File: src/rtl/eth_frame_scheduler.sv
// Round-robin scheduler sharing one single-beat Ethernet framer among NUM_SRC payload sources.
// One beat per frame; the next grant waits for framer tlast (or timeout) plus MIN_GAP idle cycles.

module eth_frame_scheduler_lane #(
    parameter int DATA_WIDTH = 64
) (
    input  logic                  sel_i,
    input  logic [DATA_WIDTH-1:0] data_i,
    input  logic [15:0]           sync_i,
    input  logic [15:0]           ltype_i,
    output logic [DATA_WIDTH-1:0] data_o,
    output logic [15:0]           sync_o,
    output logic [15:0]           ltype_o
);
    // Unselected lanes drive zero so the top can OR-merge them into a one-hot mux.
    assign data_o  = sel_i ? data_i  : '0;
    assign sync_o  = sel_i ? sync_i  : '0;
    assign ltype_o = sel_i ? ltype_i : '0;
endmodule

module eth_frame_scheduler #(
    parameter int NUM_SRC    = 4,
    parameter int DATA_WIDTH = 64,
    parameter int MIN_GAP    = 2,
    parameter int TIMEOUT    = 1024
) (
    input  logic                             ACLK,
    input  logic                             ARESETN,
    input  logic [NUM_SRC*DATA_WIDTH-1:0]    S_AXIS_tdata,
    input  logic [NUM_SRC-1:0]               S_AXIS_tvalid,
    output logic [NUM_SRC-1:0]               S_AXIS_tready,
    input  logic [NUM_SRC*16-1:0]            Src_SyncWord,
    input  logic [NUM_SRC*16-1:0]            Src_Link_Type,
    output logic [DATA_WIDTH-1:0]            M_AXIS_tdata,
    output logic                             M_AXIS_tvalid,
    input  logic                             M_AXIS_tready,
    output logic [15:0]                      Cur_SyncWord,
    output logic [15:0]                      Cur_Link_Type,
    input  logic                             Mon_tvalid,
    input  logic                             Mon_tready,
    input  logic                             Mon_tlast,
    output logic [$clog2(NUM_SRC)-1:0]       Grant_Id,
    output logic                             Busy,
    output logic                             Timeout_Err,
    output logic [31:0]                      Frame_Count
);
    localparam int IDW = $clog2(NUM_SRC);
    localparam int TW  = (TIMEOUT > 1) ? $clog2(TIMEOUT) : 1;
    localparam int GW  = (MIN_GAP > 1) ? $clog2(MIN_GAP) : 1;
    localparam logic [TW-1:0] TO_LAST  = TW'(TIMEOUT - 1);
    localparam logic [GW-1:0] GAP_LAST = GW'((MIN_GAP > 0) ? MIN_GAP - 1 : 0);

    typedef enum logic [1:0] {IDLE, SEND, WAIT_DONE, GAP} state_e;

    typedef struct packed {
        logic [DATA_WIDTH-1:0] data;
        logic [15:0]           sync;
        logic [15:0]           ltype;
        logic [IDW-1:0]        id;
    } frame_ctx_t;

    state_e                            state_q, state_d;
    frame_ctx_t                        ctx_q, ctx_d;
    logic                              mvalid_q, mvalid_d;
    logic [IDW-1:0]                    rr_last_q, rr_last_d;
    logic [TW-1:0]                     to_cnt_q, to_cnt_d;
    logic [GW-1:0]                     gap_cnt_q, gap_cnt_d;
    logic                              to_err_q, to_err_d;
    logic [31:0]                       fcnt_q, fcnt_d;

    logic [NUM_SRC-1:0][DATA_WIDTH-1:0] src_data, lane_data;
    logic [NUM_SRC-1:0][15:0]           src_sync, src_ltype, lane_sync, lane_ltype;
    logic [DATA_WIDTH-1:0]              sel_data;
    logic [15:0]                        sel_sync, sel_ltype;
    logic [IDW-1:0]                     cand, win_id;
    logic                               win_found, accept, mon_last, frame_end;
    logic [NUM_SRC-1:0]                 grant_oh;

    assign src_data  = S_AXIS_tdata;
    assign src_sync  = Src_SyncWord;
    assign src_ltype = Src_Link_Type;

    // Search starts just past the last winner and wraps.
    always_comb begin
        win_found = 1'b0;
        win_id    = '0;
        cand      = '0;
        for (int k = 1; k <= NUM_SRC; k++) begin
            cand = IDW'((int'(rr_last_q) + k) % NUM_SRC);
            if (!win_found && S_AXIS_tvalid[cand]) begin
                win_found = 1'b1;
                win_id    = cand;
            end
        end
    end

    assign accept = ARESETN && (state_q == IDLE) && win_found;

    always_comb begin
        grant_oh = '0;
        if (accept) grant_oh[win_id] = 1'b1;
    end

    assign S_AXIS_tready = grant_oh;

    for (genvar g = 0; g < NUM_SRC; g++) begin : g_lane
        eth_frame_scheduler_lane #(.DATA_WIDTH(DATA_WIDTH)) u_lane (
            .sel_i   (grant_oh[g]),
            .data_i  (src_data[g]),
            .sync_i  (src_sync[g]),
            .ltype_i (src_ltype[g]),
            .data_o  (lane_data[g]),
            .sync_o  (lane_sync[g]),
            .ltype_o (lane_ltype[g])
        );
    end

    always_comb begin
        sel_data  = '0;
        sel_sync  = '0;
        sel_ltype = '0;
        for (int g = 0; g < NUM_SRC; g++) begin
            sel_data  = sel_data  | lane_data[g];
            sel_sync  = sel_sync  | lane_sync[g];
            sel_ltype = sel_ltype | lane_ltype[g];
        end
    end

    assign mon_last = Mon_tvalid && Mon_tready && Mon_tlast;

    always_comb begin
        state_d   = state_q;
        ctx_d     = ctx_q;
        mvalid_d  = mvalid_q;
        rr_last_d = rr_last_q;
        to_cnt_d  = to_cnt_q;
        gap_cnt_d = gap_cnt_q;
        to_err_d  = to_err_q;
        fcnt_d    = fcnt_q;
        frame_end = 1'b0;
        case (state_q)
            IDLE: begin
                if (accept) begin
                    ctx_d     = '{data: sel_data, sync: sel_sync, ltype: sel_ltype, id: win_id};
                    rr_last_d = win_id;
                    mvalid_d  = 1'b1;
                    state_d   = SEND;
                end
            end
            SEND: begin
                if (M_AXIS_tready) begin
                    mvalid_d = 1'b0;
                    to_cnt_d = '0;
                    state_d  = WAIT_DONE;
                end
            end
            WAIT_DONE: begin
                to_cnt_d = to_cnt_q + 1'b1;
                // Completion has priority over a coincident timeout.
                if (mon_last) begin
                    fcnt_d    = fcnt_q + 32'd1;
                    frame_end = 1'b1;
                end else if (to_cnt_q == TO_LAST) begin
                    to_err_d  = 1'b1;
                    frame_end = 1'b1;
                end
            end
            GAP: begin
                if (gap_cnt_q == '0) state_d = IDLE;
                else                 gap_cnt_d = gap_cnt_q - 1'b1;
            end
            default: state_d = IDLE;
        endcase
        if (frame_end) begin
            state_d   = (MIN_GAP == 0) ? IDLE : GAP;
            gap_cnt_d = GAP_LAST;
        end
    end

    always_ff @(posedge ACLK) begin
        if (!ARESETN) begin
            state_q   <= IDLE;
            ctx_q     <= '0;
            mvalid_q  <= 1'b0;
            rr_last_q <= IDW'(NUM_SRC - 1);
            to_cnt_q  <= '0;
            gap_cnt_q <= '0;
            to_err_q  <= 1'b0;
            fcnt_q    <= '0;
        end else begin
            state_q   <= state_d;
            ctx_q     <= ctx_d;
            mvalid_q  <= mvalid_d;
            rr_last_q <= rr_last_d;
            to_cnt_q  <= to_cnt_d;
            gap_cnt_q <= gap_cnt_d;
            to_err_q  <= to_err_d;
            fcnt_q    <= fcnt_d;
        end
    end

    assign M_AXIS_tdata  = ctx_q.data;
    assign M_AXIS_tvalid = mvalid_q;
    assign Cur_SyncWord  = ctx_q.sync;
    assign Cur_Link_Type = ctx_q.ltype;
    assign Grant_Id      = ctx_q.id;
    assign Busy          = (state_q != IDLE);
    assign Timeout_Err   = to_err_q;
    assign Frame_Count   = fcnt_q;

endmodule

File: config.mk
export PLATFORM = ihp-sg13g2
export DESIGN_NAME = eth_frame_scheduler
export DESIGN_NICKNAME = d
export VERILOG_FILES = /design/src/rtl/eth_frame_scheduler.sv
export SDC_FILE = /design/constraint.sdc
export NUM_CORES = 1
export LEC_CHECK = 0
export ABC_AREA = 1
export BUFFER_PORTS_ARGS = -buffer_cell sg13g2_buf_2
export CAP_MARGIN = 5
export CORE_MARGIN = 20
export CORE_UTILIZATION = 25
export CTS_CLUSTER_DIAMETER = 40
export CTS_CLUSTER_SIZE = 4
export DETAILED_ROUTE_END_ITERATION = 10
export GPL_TIMING_DRIVEN = 0
export SLEW_MARGIN = 20
export SYNTH_ARGS = -nofsm -noshare
export SYNTH_HDL_FRONTEND = slang
export SYNTH_SLANG_ARGS = --single-unit
File: constraint.sdc
create_clock -name ACLK -period 2 [get_ports ACLK]
set_clock_uncertainty 0.1 [all_clocks]
set_input_delay 0.2 -clock ACLK [delete_from_list [all_inputs] [get_ports ACLK]]
set_output_delay 0.2 -clock ACLK [all_outputs]
set_load 0.02 [all_outputs]
# Word-level counts from Yosys, hierarchy flattened
# Cells that the tools add are included.
# W data, S select, Z words.
# totals
elab_cells	113
inputBits	394
reg_bits	147
out_inout_bits	137
# op_classes
reduce_logical	23
n_addsub	7
muxes	47
eq_ne	9
n_lt_le_gt_ge	6
bitwise_logic	10
# ops
cell	n
$mux W64	4
$or A64 B64 Y64	3
$mux W16	8
$or A16 B16 Y16	6
$add A32 B1 Y32 const B	1
$pmux W10 S2	1
$mux W1	17
$mux W2	8
$lt A2 B3 Y1 const B	5
$add A10 B1 Y10 const B	1
$eq A10 B10 Y1 const B	1
$mux W10	1
$ne A3 B3 Y1 const B	3
$bmux W1 S2	4
$logic_and A1 B1 Y1	8
$reduce_bool A2 Y1	4
$pmux W2 S3	1
$reduce_and A2 Y1	3
$reduce_and A3 Y1	2
$add A2 B1 Y2 const B	2
$add A2 B2 Y2 const B	2
$eq A2 B2 Y1 const B	2
$mux W4	1
$ne A2 B2 Y1 const B	2
10 further kinds	12

# Longest topological paths before layout
# Gate-level depths: netlist of the first run.
# logic_depth
depth_word	22
depth_mapped	19
depth_no_buf	15

# Hierarchy
# A second synthesis of the first run with hierarchy kept.
# hier_totals
hier_cells	1572
hier_area_um2	19942.0
# by_module_without_submodules
mod	area_each_um2	n_inst	cells_each	seq_area_each_um2
eth_frame_scheduler	12633.6	1	760	7201.4
eth_frame_scheduler_lane	1827.1	4	203	0.0

# Worst setup path before layout of the first run
# OpenSTA, ideal clock, no wires.
# synth_timing
kind	reg-to-output
from	register rr_last_q[0]
to	output port S_AXIS_tready[2]
n_path_buf	5
required_time_ns	1.700
t_arrival_ns	1.367
setup_slack_ns	0.333
stages_incl_launch_ff	17
cell_sequence	dfrbpq_1 -> buf_8 -> nor2_1 -> a21oi_1 -> nor2_1 -> inv_1 -> nor3_1 -> nand2_1 -> nand2_1 -> nor2_1 -> nor2_1 -> buf_2 -> nand2_1 -> buf_4 -> inv_4 -> buf_4 -> buf_1
# synth_via
elab_chain_cells	18
elab_cells_between_ends	33
classes_between	4 x add/sub; 2 x order compare; 19 x mux; 8 x reduce/logical
# synth_lines
item	line	text
start, declared	65	logic [IDW-1:0] rr_last_q, rr_last_d;
start signal, assigned	185	rr_last_q <= IDW'(NUM_SRC - 1);
start signal, assigned	194	rr_last_q <= rr_last_d;
$add A2 B1 Y2	89	cand = IDW'((int'(rr_last_q) + k) % NUM_SRC);
$bmux W1 S2	90	if (!win_found && S_AXIS_tvalid[cand]) begin
$mux W1 (implied by the code)	90	
$mux W1	90	
$logic_not A1 Y1	90	
$logic_and A1 B1 Y1	90	
$mux W1	90	
$logic_not A1 Y1	90	
[... 2 more ...]	n/a	
$logic_not A1 Y1	90	
$logic_and A1 B1 Y1	90	
$mux W2	90	
$lt A2 B3 Y1 (implied by the code) / $ge A2 B1 Y1 (equally long branches)	101	if (accept) grant_oh[win_id] = 1'b1;
$logic_and A1 B1 Y1 (implied by the code)	101	
$mux W1 (implied by the code)	101	
$demux W1 S2	101	
$mux W4 *	101	
end, declared	31	output logic [NUM_SRC-1:0] S_AXIS_tready,
# Mark *: on every way between the ends. The rest lies on a longest branch, timed or not. The select of a mux whose other input is x is not followed.

# Worst setup path after layout of the first run
# layout_timing
from	register rr_last_q[0]
to	output port S_AXIS_tready[3]
# Same word-level chain as after synthesis.

==> summary.txt, run 1 <==
Global routing
  – GRT Total Usage: 11.9%
  – Largest net degree at the start of global routing: 17
  – GR Overflow Total: 0
  – Vias in the first global route: 13900
  – First-pass GRT wire length: 116000 µm
  – Initial antenna violation count: 0

Detailed routing
  – Drt pass-1 iters: 5
  – Vias/cell: 5.52
  – DR vias: 14000
  – Post-DR wirelength/cell: 32.9 µm
  – # DRC: 0
  – Starting DRT DRC Count: 1314
  – Detailed Route WL: 83700 µm
  – DRT antenna net count: 0

Run status
  – Violated checks: fanout limit, setup timing
  – Status: finished, violations left

STA
  – Slew Limit Fails: 0
  – Hold slack: 0.0140 ns
  – TNS Setup: -21.47 ns
  – RSZ-0062 raised after global routing: true
  – Slew HR: 84.5%
  – Fin crit period: 2.38 ns
  – Final period utilization: 119%
  – Final Hold Vio Count: 0
  – Max-fanout violation count: 1
  – Fmax: 420 MHz
  – Final setup violation count: 99
  – Measured slew at the worst slew-check pin: 0.389 ns
  – Final WS setup: -0.382 ns

Yosys
  – Top cells by count, synth: nand2_1, inv_1, o21ai_1
  – Fraction of the yosys area taken by sequential cells: 43.2%
  – Most common cell in the netlist: nand2_1
  – Ys flop type: dfrbpq_1
  – Average size of a mapped cell: 12.2 µm²
  – Cells after synthesis: 1368
  – Number of synthesized register bits: 147
  – Synth cell types: 29
  – Cell area after synthesis: 0.0167 mm²
  – Largest cells by area after synthesis: dfrbpq_1, nand2_1, o21ai_1
  – Largest area contributor in the netlist: dfrbpq_1
  – Yosys warning count: 1
  – Share of the synthesized area in the top cell type: 43.2%

Clocking
  – Clock root buffer: buf_8
  – CTS buffer count: 49
  – Clock Latency Late Sink: 0.37 ns
  – Clk sinks: 147
  – TritonCTS clock tree: built
  – CTS H-Tree Depth: 5
  – Clock Path Buffers: 3
  – Clock-pin slew on the worst setup and hold paths: 0.03 ns

Final layout
  – Register area: 0.00720 mm²
  – Cell area after layout: 0.0338 mm²
  – Post-layout nets: 2929
  – Layout Cells excl Fill: 2546
  – # fillers: 3457
  – Area Overhead vs Synth: 103%
  – Area of the multi-input gates: 0.00808 mm²
  – Share of cells above drive strength 1: 34.9%
  – N_diodes: 0

Hold path
  – Hold Crit Depth: 5
  – Worst Hold Class: primary input to flop

Floorplan
  – CORE AREA: 0.0653 mm²
  – Die Height: 298 µm
  – IO Count: 531
  – Effective utilization at floorplan: 25.6%
  – Tap Cells: 0
  – Row count: 67
  – Die area: 0.0890 mm²
  – Die W: 298 µm

Setup path
  – Max Fanout on Critical Path: 5
  – Crit path buf inv count: 12
  – Top delay family on crit path: buffers and inverters
  – Reg2Reg Depth: 22
  – CP Cell Sequence: buf_8 -> buf_16 -> o21ai_1 -> buf_2 -> nand2_2 -> o21ai_1 -> buf_2 -> nor2b_2 -> nor2_2 -> nor2b_2 -> nor2_2 -> buf_2 -> inv_4 -> nand2_2 -> buf_8 -> buf_16 -> inv_8 -> buf_16 -> buf_16 -> buf_16
  – WP data required: 1.70 ns
  – Most used cell, CP: buf_16
  – WP data arrival: 2.08 ns
  – CP endpoint kind: output port
  – Worst Path Class, Setup: flop to output port
  – Crit path launch type: flop
  – Max stage delay on crit path: 0.19 ns
  – Slowest CP cell: dfrbpq_2
  – Levels on crit path: 20

Place
  – Gpl congestion: 0.637
  – Post-placement cell count: 2117
  – Place WS: -1.51 ns
  – Post-DP HPWL: 58300 µm
  – # port buffers: 529
  – Area after DPL: 0.0231 mm²

Power and ir drop
  – PD cells: 539 mW/mm²
  – Max IR drop VDD: 10.2 mV
  – P_leak: 2370 nW

Flow run
  – Max Cap Violations: 0
==> metrics by stage <==
| step | total power, mW | utilization (%) |
|---|---|---|
| after floorplan | 8.23 | - |
| after global placement | 10.3 | 34.5 |
| after detailed placement | 10.8 | 35.4 |
| after CTS | 17.4 | 50.2 |
| after global routing | 19.1 | 51.8 |
| final | 18.2 | 51.8 |
==> sequential cells by signal, summed over array words and instances, names as in the netlist <==
name	flops
state_q	2
gap_cnt_q	1
M_AXIS_tvalid	1
to_cnt_q	10
Cur_Link_Type	16
M_AXIS_tdata	64
Cur_SyncWord	16
Frame_Count	32
rr_last_q	2
Timeout_Err	1
Grant_Id	2
==> kinds of logic after synthesis <==
family / after synthesis / share of synthesized area, %
buf+inv: 307 / 11.7
other cells: 1 / 0.0435
simple gates: 681 / 32.3
xor+xnor: 1 / 0.0870
compound gates: 231 / 12.7
flops: 147 / 43.2
==> final timing paths <==
path / slack [ns] / from / end
max: -0.38 / rr_last_q[0] / S_AXIS_tready[3]
min: 0.01 / Src_SyncWord[7] / Cur_SyncWord[7]
max reg2reg: -0.36 / rr_last_q[0] / M_AXIS_tdata[15]
min reg2reg: 0.19 / Timeout_Err / Timeout_Err
==> report_power, final <==
group / switching [mW] / internal [mW]
combinational: 4.47 / 4.79
clock: 1.14 / 2.39
sequential: 0.264 / 5.17
==> routing by layer <==
metal / wire length, µm / part of all wire [%] / GRT usage (%) / up-vias
Metal1: - / - / - / 6614
Metal2: 40300 / 48 / 29.0 / 6420
Metal3: 34700 / 41 / 17.9 / 992
Metal4: 8400 / 10 / 2.06 / 22
Metal5: 297 / 0.35 / 0.0576 / -
==> cells in the final DEF (no fill, tap or decap), types with 10 or more instances in the layout <==
cell           synthesis  final
a21oi_1               32     25
buf_1                 36     96
buf_16                 0     85
buf_2                 30    547
buf_8                  1     81
dfrbpq_1             147    146
dlygate4sd3_1          0    279
inv_1                227    236
nand2_1              330    235
nand2_2                5    100
nand3_1              121    121
nor2_1               146    117
nor2_2                 4     33
nor2b_1               21     13
nor2b_2                2     10
nor3_1                34     30
o21ai_1              191    191
tiehi                  1    147
==> area by class of cell <==
cell class | instances | share of cell area [%]
Buffer | 68 | 4.57
Tie cell | 147 | 3.15
Clock buffer | 49 | 4.45
Timing Repair Buffer | 978 | 38.5
Sequential cell | 147 | 21.3
Multi-Input combinational cell | 913 | 23.9
Clock inverter | 13 | 0.209
Inverter | 231 | 3.93
==> repair_timing <==
action / in CTS / in global routing
hold buffers: 277 / 2
cloned: 0 / 0
gates resized for setup: 373 / 138
setup buffers: 89 / 31
endpoints found under the hold margin: 98 / 2
endpoints found under the setup margin: 102 / 109
pin swaps: 57 / 105
==> worst reg2reg max path, delay by kind of cell (launching register included) <==
kind | cells | stage delay [ns]
buffers and inverters | 11 | 0.98
and+or+nand+nor | 8 | 0.60
AOI/OAI and AO/OA | 3 | 0.38
DFF | 1 | 0.19
Power figures use the tool's default switching activity.
==> inputs of run 2 (changes only) <==
PLACE_DENSITY_LB_ADDON = 0.05   (was unset)
==> run 2 against run 1 <==
  * The flow still finishes with violations (fanout limit, setup timing)
  * Utilization down 1.1 points
  * Power down 4.9%
  * Sequential cell count unchanged
  * Via count down 7.9%
  * Count of clock-buffer cells in the layout unchanged
  * Sequential share of layout area up 0.47 points
  * Non-clock buffer count up 4
  * Cell count up 0.16%
  * Wire length down 8.5%
  * Setup slack worse by 0.026 ns
  * Clock power down 1%
==> summary.txt, run 2 (synthesis results as in run 1) <==
Place
  – Post-DP HPWL: 59100 µm (+1.4%)
  – Gpl congestion: 0.628 (-1.5%)
  – Post-placement cell count: 2117 (unchanged)
  – # port buffers: 529 (unchanged)

Run status
  – Violated checks: fanout limit, setup timing
  – Status: finished, violations left

Setup path
  – Reg2reg end: M_AXIS_tdata[16]
  – Reg2reg start: rr_last_q[0]
  – Max Fanout on Critical Path: 7 (+2)
  – R2R setup slack: -0.37 ns (about the same)
  – Reg2Reg Depth: 26 (+18%)
  – WP data arrival: 2.11 ns (+0.03 ns)
  – Worst Path Class, Setup: flop to output port
  – Crit path launch type: flop
  – CP endpoint kind: output port
  – WP data required: 1.70 ns (about the same)

Global routing
  – Largest net degree at the start of global routing: 17 (unchanged)
  – First-pass GRT wire length: 107000 µm (-7.7%)
  – Initial antenna violation count: 0 (unchanged)
  – GR Overflow Total: 0 (unchanged)
  – GRT Total Usage: 11.1% (-0.85 points)
  – Vias in the first global route: 13300 (-4.4%)

Clocking
  – Clock Latency Late Sink: 0.39 ns (+0.02 ns)
  – Clk sinks: 147 (unchanged)
  – CTS H-Tree Depth: 5 (unchanged)
  – Clock-pin slew on the worst setup and hold paths: 0.03 ns (about the same)
  – Clock Path Buffers: 3 (unchanged)
  – TritonCTS clock tree: built
  – Clock root buffer: buf_8
  – CTS buffer count: 49 (unchanged)

Hold path
  – Hold Path Origin: S_AXIS_tdata[155]
  – Worst Hold Class: primary input to flop
  – Hold Crit Depth: 5 (unchanged)
  – Hold Path Sink: M_AXIS_tdata[27]

Detailed routing
  – # DRC: 0 (unchanged)
  – Detailed Route WL: 76600 µm (-8.5%)
  – Drt pass-1 iters: 5 (unchanged)
  – Vias/cell: 5.07 (-8.0%)
  – Post-DR wirelength/cell: 30.0 µm (-8.7%)
  – Starting DRT DRC Count: 793 (-40%)
  – DRT antenna net count: 0 (unchanged)
  – DR vias: 12900 (-7.9%)

Floorplan
  – Row count: 67 (unchanged)
  – IO Count: 531 (unchanged)
  – Effective utilization at floorplan: 25.6% (unchanged)
  – Die area: 0.0890 mm² (unchanged)
  – Die Height: 298 µm (unchanged)
  – Die W: 298 µm (unchanged)
  – Tap Cells: 0 (unchanged)
  – CORE AREA: 0.0653 mm² (unchanged)

Power and ir drop
  – P_leak: 2330 nW (-1.6%)
  – Internal: 11.9 mW (-4.1%)
  – PD cells: 523 mW/mm² (-2.9%)
  – Combinational Power Share: 48.4% (-2.4 points)
  – Sw Ratio: 31.6% (-0.63 points)
  – NetSw: 5.48 mW (-6.8%)
  – Max IR drop VDD: 16.6 mV (+63%)
  – Clock Power Share: 20.2% (+0.8 points)
  – Seq pwr share: 31.4% (+1.6 points)

Final layout
  – Layout Cells excl Fill: 2550 (+0.16%)
  – Max reg flops: 64 (unchanged)
  – Post-layout nets: 2933 (+0.14%)
  – Share of cells above drive strength 1: 32.6% (-2.3 points)
  – Commonest non-fill, non-tap cell in the layout: buf_2
  – Area Overhead vs Synth: 98.4%
  – N_diodes: 0 (unchanged)
  – Most frequent cells in the layout: buf_2, dlygate4sd3_1, nand2_1, inv_1, o21ai_1
  – Fin util: 50.7% (-1.1 points)

Flow run
  – Max Cap Violations: 0 (unchanged)

STA
  – RSZ-0062 raised after global routing: true
  – Fmax: 415 MHz (-1.1%)
  – Final setup violation count: 100 (+1.0%)
  – Slew Limit Fails: 0 (unchanged)
  – Measured slew at the worst slew-check pin: 0.452 ns (+0.0625 ns)
  – Final WS setup: -0.407 ns (-0.0255 ns)
  – Fin crit period: 2.41 ns (+0.0255 ns)
  – Final Hold Vio Count: 0 (unchanged)
  – Final period utilization: 120% (+1.3 points)
  – TNS Setup: -27.36 ns (-5.89 ns)
  – Slew HR: 82.0% (-2.5 points)
  – Max-fanout violation count: 1 (unchanged)
[run 2: final cells by class]
class                   count  area, µm²
fillers                  3855      32200
repair buffers            980      12600
multi-input cells         913       7950
flip-flops and latches    147       7200
clock buffers              49       1500
plain buffers              70       1440
inverters                 231       1320
tie cells                 147       1070
clock inverters            13       70.8
[run 2: power groups by stage]
stage	clock, mW	combinational (mW)	sequential, mW
3_3_place_gp	0	4.94	5.46
2_1_floorplan	0	2.45	5.78
4_1_cts	3.56	7.50	5.44
3_5_place_dp	0	5.28	5.47
6_report	3.50	8.39	5.44
5_1_grt	3.71	9.06	5.50
[run 2: repair_timing]
action / 4_1_cts / 5_1_grt
endpoints found under the setup margin: 108 / 113
gates resized for setup: 261 / 160
gates cloned: 0 / 0
setup buffers: 72 / 33
endpoints found under the hold margin: 99 / 1
pin swaps: 43 / 69
hold buffers: 294 / 1
[run 2: per-stage QoR]
stage	setup WS, ns	power [mW]	hold slack (ns)	cell area, µm²
after floorplan	0.333	8.23	0.182	17700
after global placement	-0.541	10.4	0.178	22500
after detailed placement	-1.65	10.8	0.182	23100
after CTS	-0.436	16.5	0.00000847	31800
after global routing	-0.617	18.3	0.000110	33100
final	-0.407	17.3	0.00804	33100
[run 2: worst max path at each step]
stage            startpoint  slack, ns               end  cells after the start
2_1_floorplan  rr_last_q[0]       0.33  S_AXIS_tready[2]                     16
3_3_place_gp        ARESETN      -0.54  S_AXIS_tready[0]                     13
3_5_place_dp        ARESETN      -1.65  M_AXIS_tdata[57]                     19
4_1_cts        rr_last_q[0]      -0.44  S_AXIS_tready[0]                     20
5_1_grt        rr_last_q[0]      -0.62  S_AXIS_tready[2]                     19
6_report       rr_last_q[0]      -0.41  S_AXIS_tready[2]                     21
[run 2: critical path, stage by stage, from the launching register on]
cell	delay, ns
dfrbpq_2	0.19
buf_8	0.08
buf_16	0.07
nand2_2	0.03
o21ai_1	0.07
buf_1	0.09
nand2_2	0.04
o21ai_1	0.11
buf_2	0.12
nor3_2	0.10
nand2_2	0.07
nand2_2	0.06
nor2_2	0.04
nor2_2	0.09
buf_8	0.09
nand2_2	0.09
buf_16	0.11
inv_16	0.03
buf_16	0.06
buf_16	0.06
buf_16	0.06
buf_16	0.06
[run 2: routing by layer]
metal	wire length [µm]	up-vias	track usage [%]	share of wire (%)
Metal4	3690	8	0.668	4.8
Metal3	31700	451	16.7	41
Metal2	41100	5865	28.2	54
Metal5	52	-	0	0.068
Metal1	-	6615	-	-
==> inputs of run 3 (changes only) <==
CAP_MARGIN = 20   (was 5)
GPL_ROUTABILITY_DRIVEN = 0   (was unset)
SETUP_SLACK_MARGIN = 0.5   (was unset)
==> run 3 against run 2 <==
  * The flow still finishes with violations (fanout limit, setup timing)
  * Setup slack improved by 0.034 ns
  * Non-clock buffer count increased by 35
  * Power increased by 2.2%
  * Clock power about the same
  * Global-route usage decreased by 0.29 points
  * Utilization increased by 1.2 points
  * Maximum frequency increased by 1.4%
  * Sequential share of layout area decreased by 0.43 points
  * First-iteration DRC count decreased by 10%
  * Count of clock-buffer cells in the layout unchanged
  * Highest routed layer unchanged
==> summary.txt, run 3 (synthesis results as in run 1) <==
Setup path
  – WP data required: 1.70 ns (about the same)
  – WP data arrival: 2.07 ns (-0.04 ns)
  – Max Fanout on Critical Path: 7 (unchanged)
  – Slowest CP cell: dfrbpq_2
  – Max stage delay on crit path: 0.19 ns (about the same)
  – CP Cell Sequence: buf_8 -> buf_16 -> nor2_2 -> nor2b_2 -> o21ai_1 -> nor2b_1 -> nor2_1 -> nor2b_1 -> nor2_2 -> buf_8 -> buf_16 -> nor3_2 -> buf_8 -> buf_16 -> buf_16 -> buf_16 -> buf_16 -> buf_16
  – Worst Path Class, Setup: flop to output port
  – Most used cell, CP: buf_16
  – Crit path launch type: flop
  – Reg2Reg Depth: 25 (-3.8%)
  – CP endpoint kind: output port
  – Reg2reg end: M_AXIS_tdata[51]
  – R2R setup slack: -0.25 ns (+0.12 ns)
  – Reg2reg start: rr_last_q[0]

Floorplan
  – Die Height: 298 µm (unchanged)
  – Die area: 0.0890 mm² (unchanged)
  – Die W: 298 µm (unchanged)
  – Effective utilization at floorplan: 25.6% (unchanged)
  – Tap Cells: 0 (unchanged)
  – CORE AREA: 0.0653 mm² (unchanged)
  – Row count: 67 (unchanged)
  – IO Count: 531 (unchanged)

STA
  – Measured slew at the worst slew-check pin: 0.493 ns (+0.0412 ns)
  – RSZ-0062 raised after global routing: true
  – Max-fanout violation count: 1 (unchanged)
  – Fmax: 421 MHz (+1.4%)
  – Final WS setup: -0.374 ns (+0.0336 ns)
  – Final setup violation count: 96 (-4.0%)
  – Final period utilization: 119% (-1.7 points)
  – Fin crit period: 2.37 ns (-0.0336 ns)
  – Final Hold Vio Count: 0 (unchanged)
  – Hold slack: 0.0138 ns (+0.00579 ns)
  – Slew Limit Fails: 0 (unchanged)
  – Slew HR: 80.3% (-1.6 points)

Global routing
  – Initial antenna violation count: 0 (unchanged)
  – GR Overflow Total: 0 (unchanged)
  – Largest net degree at the start of global routing: 17 (unchanged)
  – First-pass GRT wire length: 105000 µm (-1.7%)
  – GRT Total Usage: 10.8% (-0.29 points)
  – Vias in the first global route: 13300 (-0.15%)

Clocking
  – TritonCTS clock tree: built
  – Clock Path Buffers: 3 (unchanged)
  – Clock Latency Late Sink: 0.37 ns (-0.02 ns)
  – Clock-pin slew on the worst setup and hold paths: 0.03 ns (about the same)
  – Clk sinks: 147 (unchanged)
  – Clock root buffer: buf_8
  – CTS buffer count: 49 (unchanged)
  – CTS H-Tree Depth: 5 (unchanged)

Final layout
  – # fillers: 3797 (-1.5%)
  – Area Overhead vs Synth: 103%
  – N_diodes: 0 (unchanged)
  – Max reg flops: 64 (unchanged)
  – Share of cells above drive strength 1: 35.9% (+3.3 points)
  – Commonest non-fill, non-tap cell in the layout: buf_2
  – Most frequent cells in the layout: buf_2, dlygate4sd3_1, nand2_1, inv_1, o21ai_1
  – Fin util: 51.9% (+1.2 points)
  – Post-layout nets: 2968 (+1.2%)
  – Layout Cells excl Fill: 2585 (+1.4%)

Detailed routing
  – DR vias: 12800 (-0.78%)
  – Vias/cell: 4.97 (-2.1%)
  – Routed wl Metal4: 2580 µm (-30%)
  – Wire length on Metal2: 37900 µm (-7.8%)
  – Drt pass-1 iters: 4 (-1)
  – DRT antenna net count: 0 (unchanged)
  – Post-DR wirelength/cell: 29.4 µm (-2.2%)
  – Starting DRT DRC Count: 713 (-10%)
  – DR WL Metal3: 35400 µm (+12%)
  – # DRC: 0 (unchanged)
  – Detailed Route WL: 75900 µm (-0.87%)

Run status
  – Violated checks: fanout limit, setup timing
  – Status: finished, violations left

Power and ir drop
  – Total power draw: 17.7 mW (+2.2%)
  – P_leak: 2290 nW (-1.7%)
  – Max IR drop VDD: 12.6 mV (-24%)
  – PD cells: 522 mW/mm² (-0.22%)

Place
  – # port buffers: 529 (unchanged)
  – Post-DP HPWL: 58300 µm (-1.5%)
  – Post-placement cell count: 2117 (unchanged)

Flow run
  – Max Cap Violations: 0 (unchanged)

Hold path
  – Worst Hold Class: primary input to flop
  – Hold Path Sink: Cur_SyncWord[3]
  – Hold Path Origin: Src_SyncWord[35]
  – Hold Crit Depth: 5 (unchanged)
[run 3: changes by cell type in the layout (fill, tap and decap cells not counted), sizes merged]
| cell | before | now |
|---|---|---|
| buf | 804 | 844 |
| dlygate4sd3 | 295 | 290 |
[run 3: stage by stage]
| step | worst slack [ns] | setup TNS (ns) | instance area [µm²] |
|---|---|---|---|
| finish | -0.374 | -18.57 | 33900 |
| global placement | -0.508 | -39.96 | 23300 |
| CTS | -0.361 | -9.03 | 32400 |
| global route | -0.534 | -34.26 | 33900 |
| floorplan | 0.381 | 0 | 18500 |
| detailed placement | -1.25 | -106.03 | 23900 |
[run 3: power breakdown]
part	internal [mW]	total [mW]	switching, mW
clock network	2.39	3.52	1.12
logic	4.55	8.76	4.21
registers	5.18	5.43	0.252
total	12.1	17.7	5.58
[run 3: critical path, delay by kind of cell (launching register included)]
| kind | cells | cell delay [ns] |
|---|---|---|
| flops | 1 | 0.19 |
| compound gates | 1 | 0.19 |
| simple gates | 7 | 0.58 |
| buf+inv | 10 | 0.72 |
[run 3: final cells by class]
class | count | area (µm²) | area share [%]
Timing Repair Buffer | 1009 | 12700 | 37.4
Multi-Input combinational cell | 913 | 8200 | 24.2
Sequential cell | 147 | 7230 | 21.3
Buffer | 76 | 1770 | 5.22
Clock buffer | 49 | 1500 | 4.44
Inverter | 231 | 1360 | 4.02
Tie cell | 147 | 1070 | 3.15
Clock inverter | 13 | 70.8 | 0.209
[run 3: how the worst max path moves through the flow]
| stage | start | to | slack, ns | depth (start not counted) |
|---|---|---|---|---|
| global route | rr_last_q[0] | S_AXIS_tready[2] | -0.53 | 20 |
| CTS | rr_last_q[0] | S_AXIS_tready[1] | -0.36 | 17 |
| global placement | ARESETN | M_AXIS_tdata[52] | -0.51 | 14 |
| floorplan | rr_last_q[0] | M_AXIS_tdata[56] | 0.38 | 16 |
| detailed placement | ARESETN | S_AXIS_tready[1] | -1.25 | 15 |
| finish | rr_last_q[0] | S_AXIS_tready[1] | -0.37 | 18 |
[run 3: layer usage]
metal | vias to the layer above | share of wire, % | GRT usage, %
Metal5 | - | 0.016 | 0
Metal1 | 6687 | - | -
Metal3 | 284 | 47 | 18.2
Metal2 | 5865 | 50 | 24.9
Metal4 | 2 | 3.4 | 0.701
[run 3: what timing repair did]
item	4_1_cts	5_1_grt
hold buffers	289	1
hold endpoints to repair	94	1
setup buffers	39	77
pin swaps	88	107
setup endpoints to repair	137	133
gates resized for setup	266	127
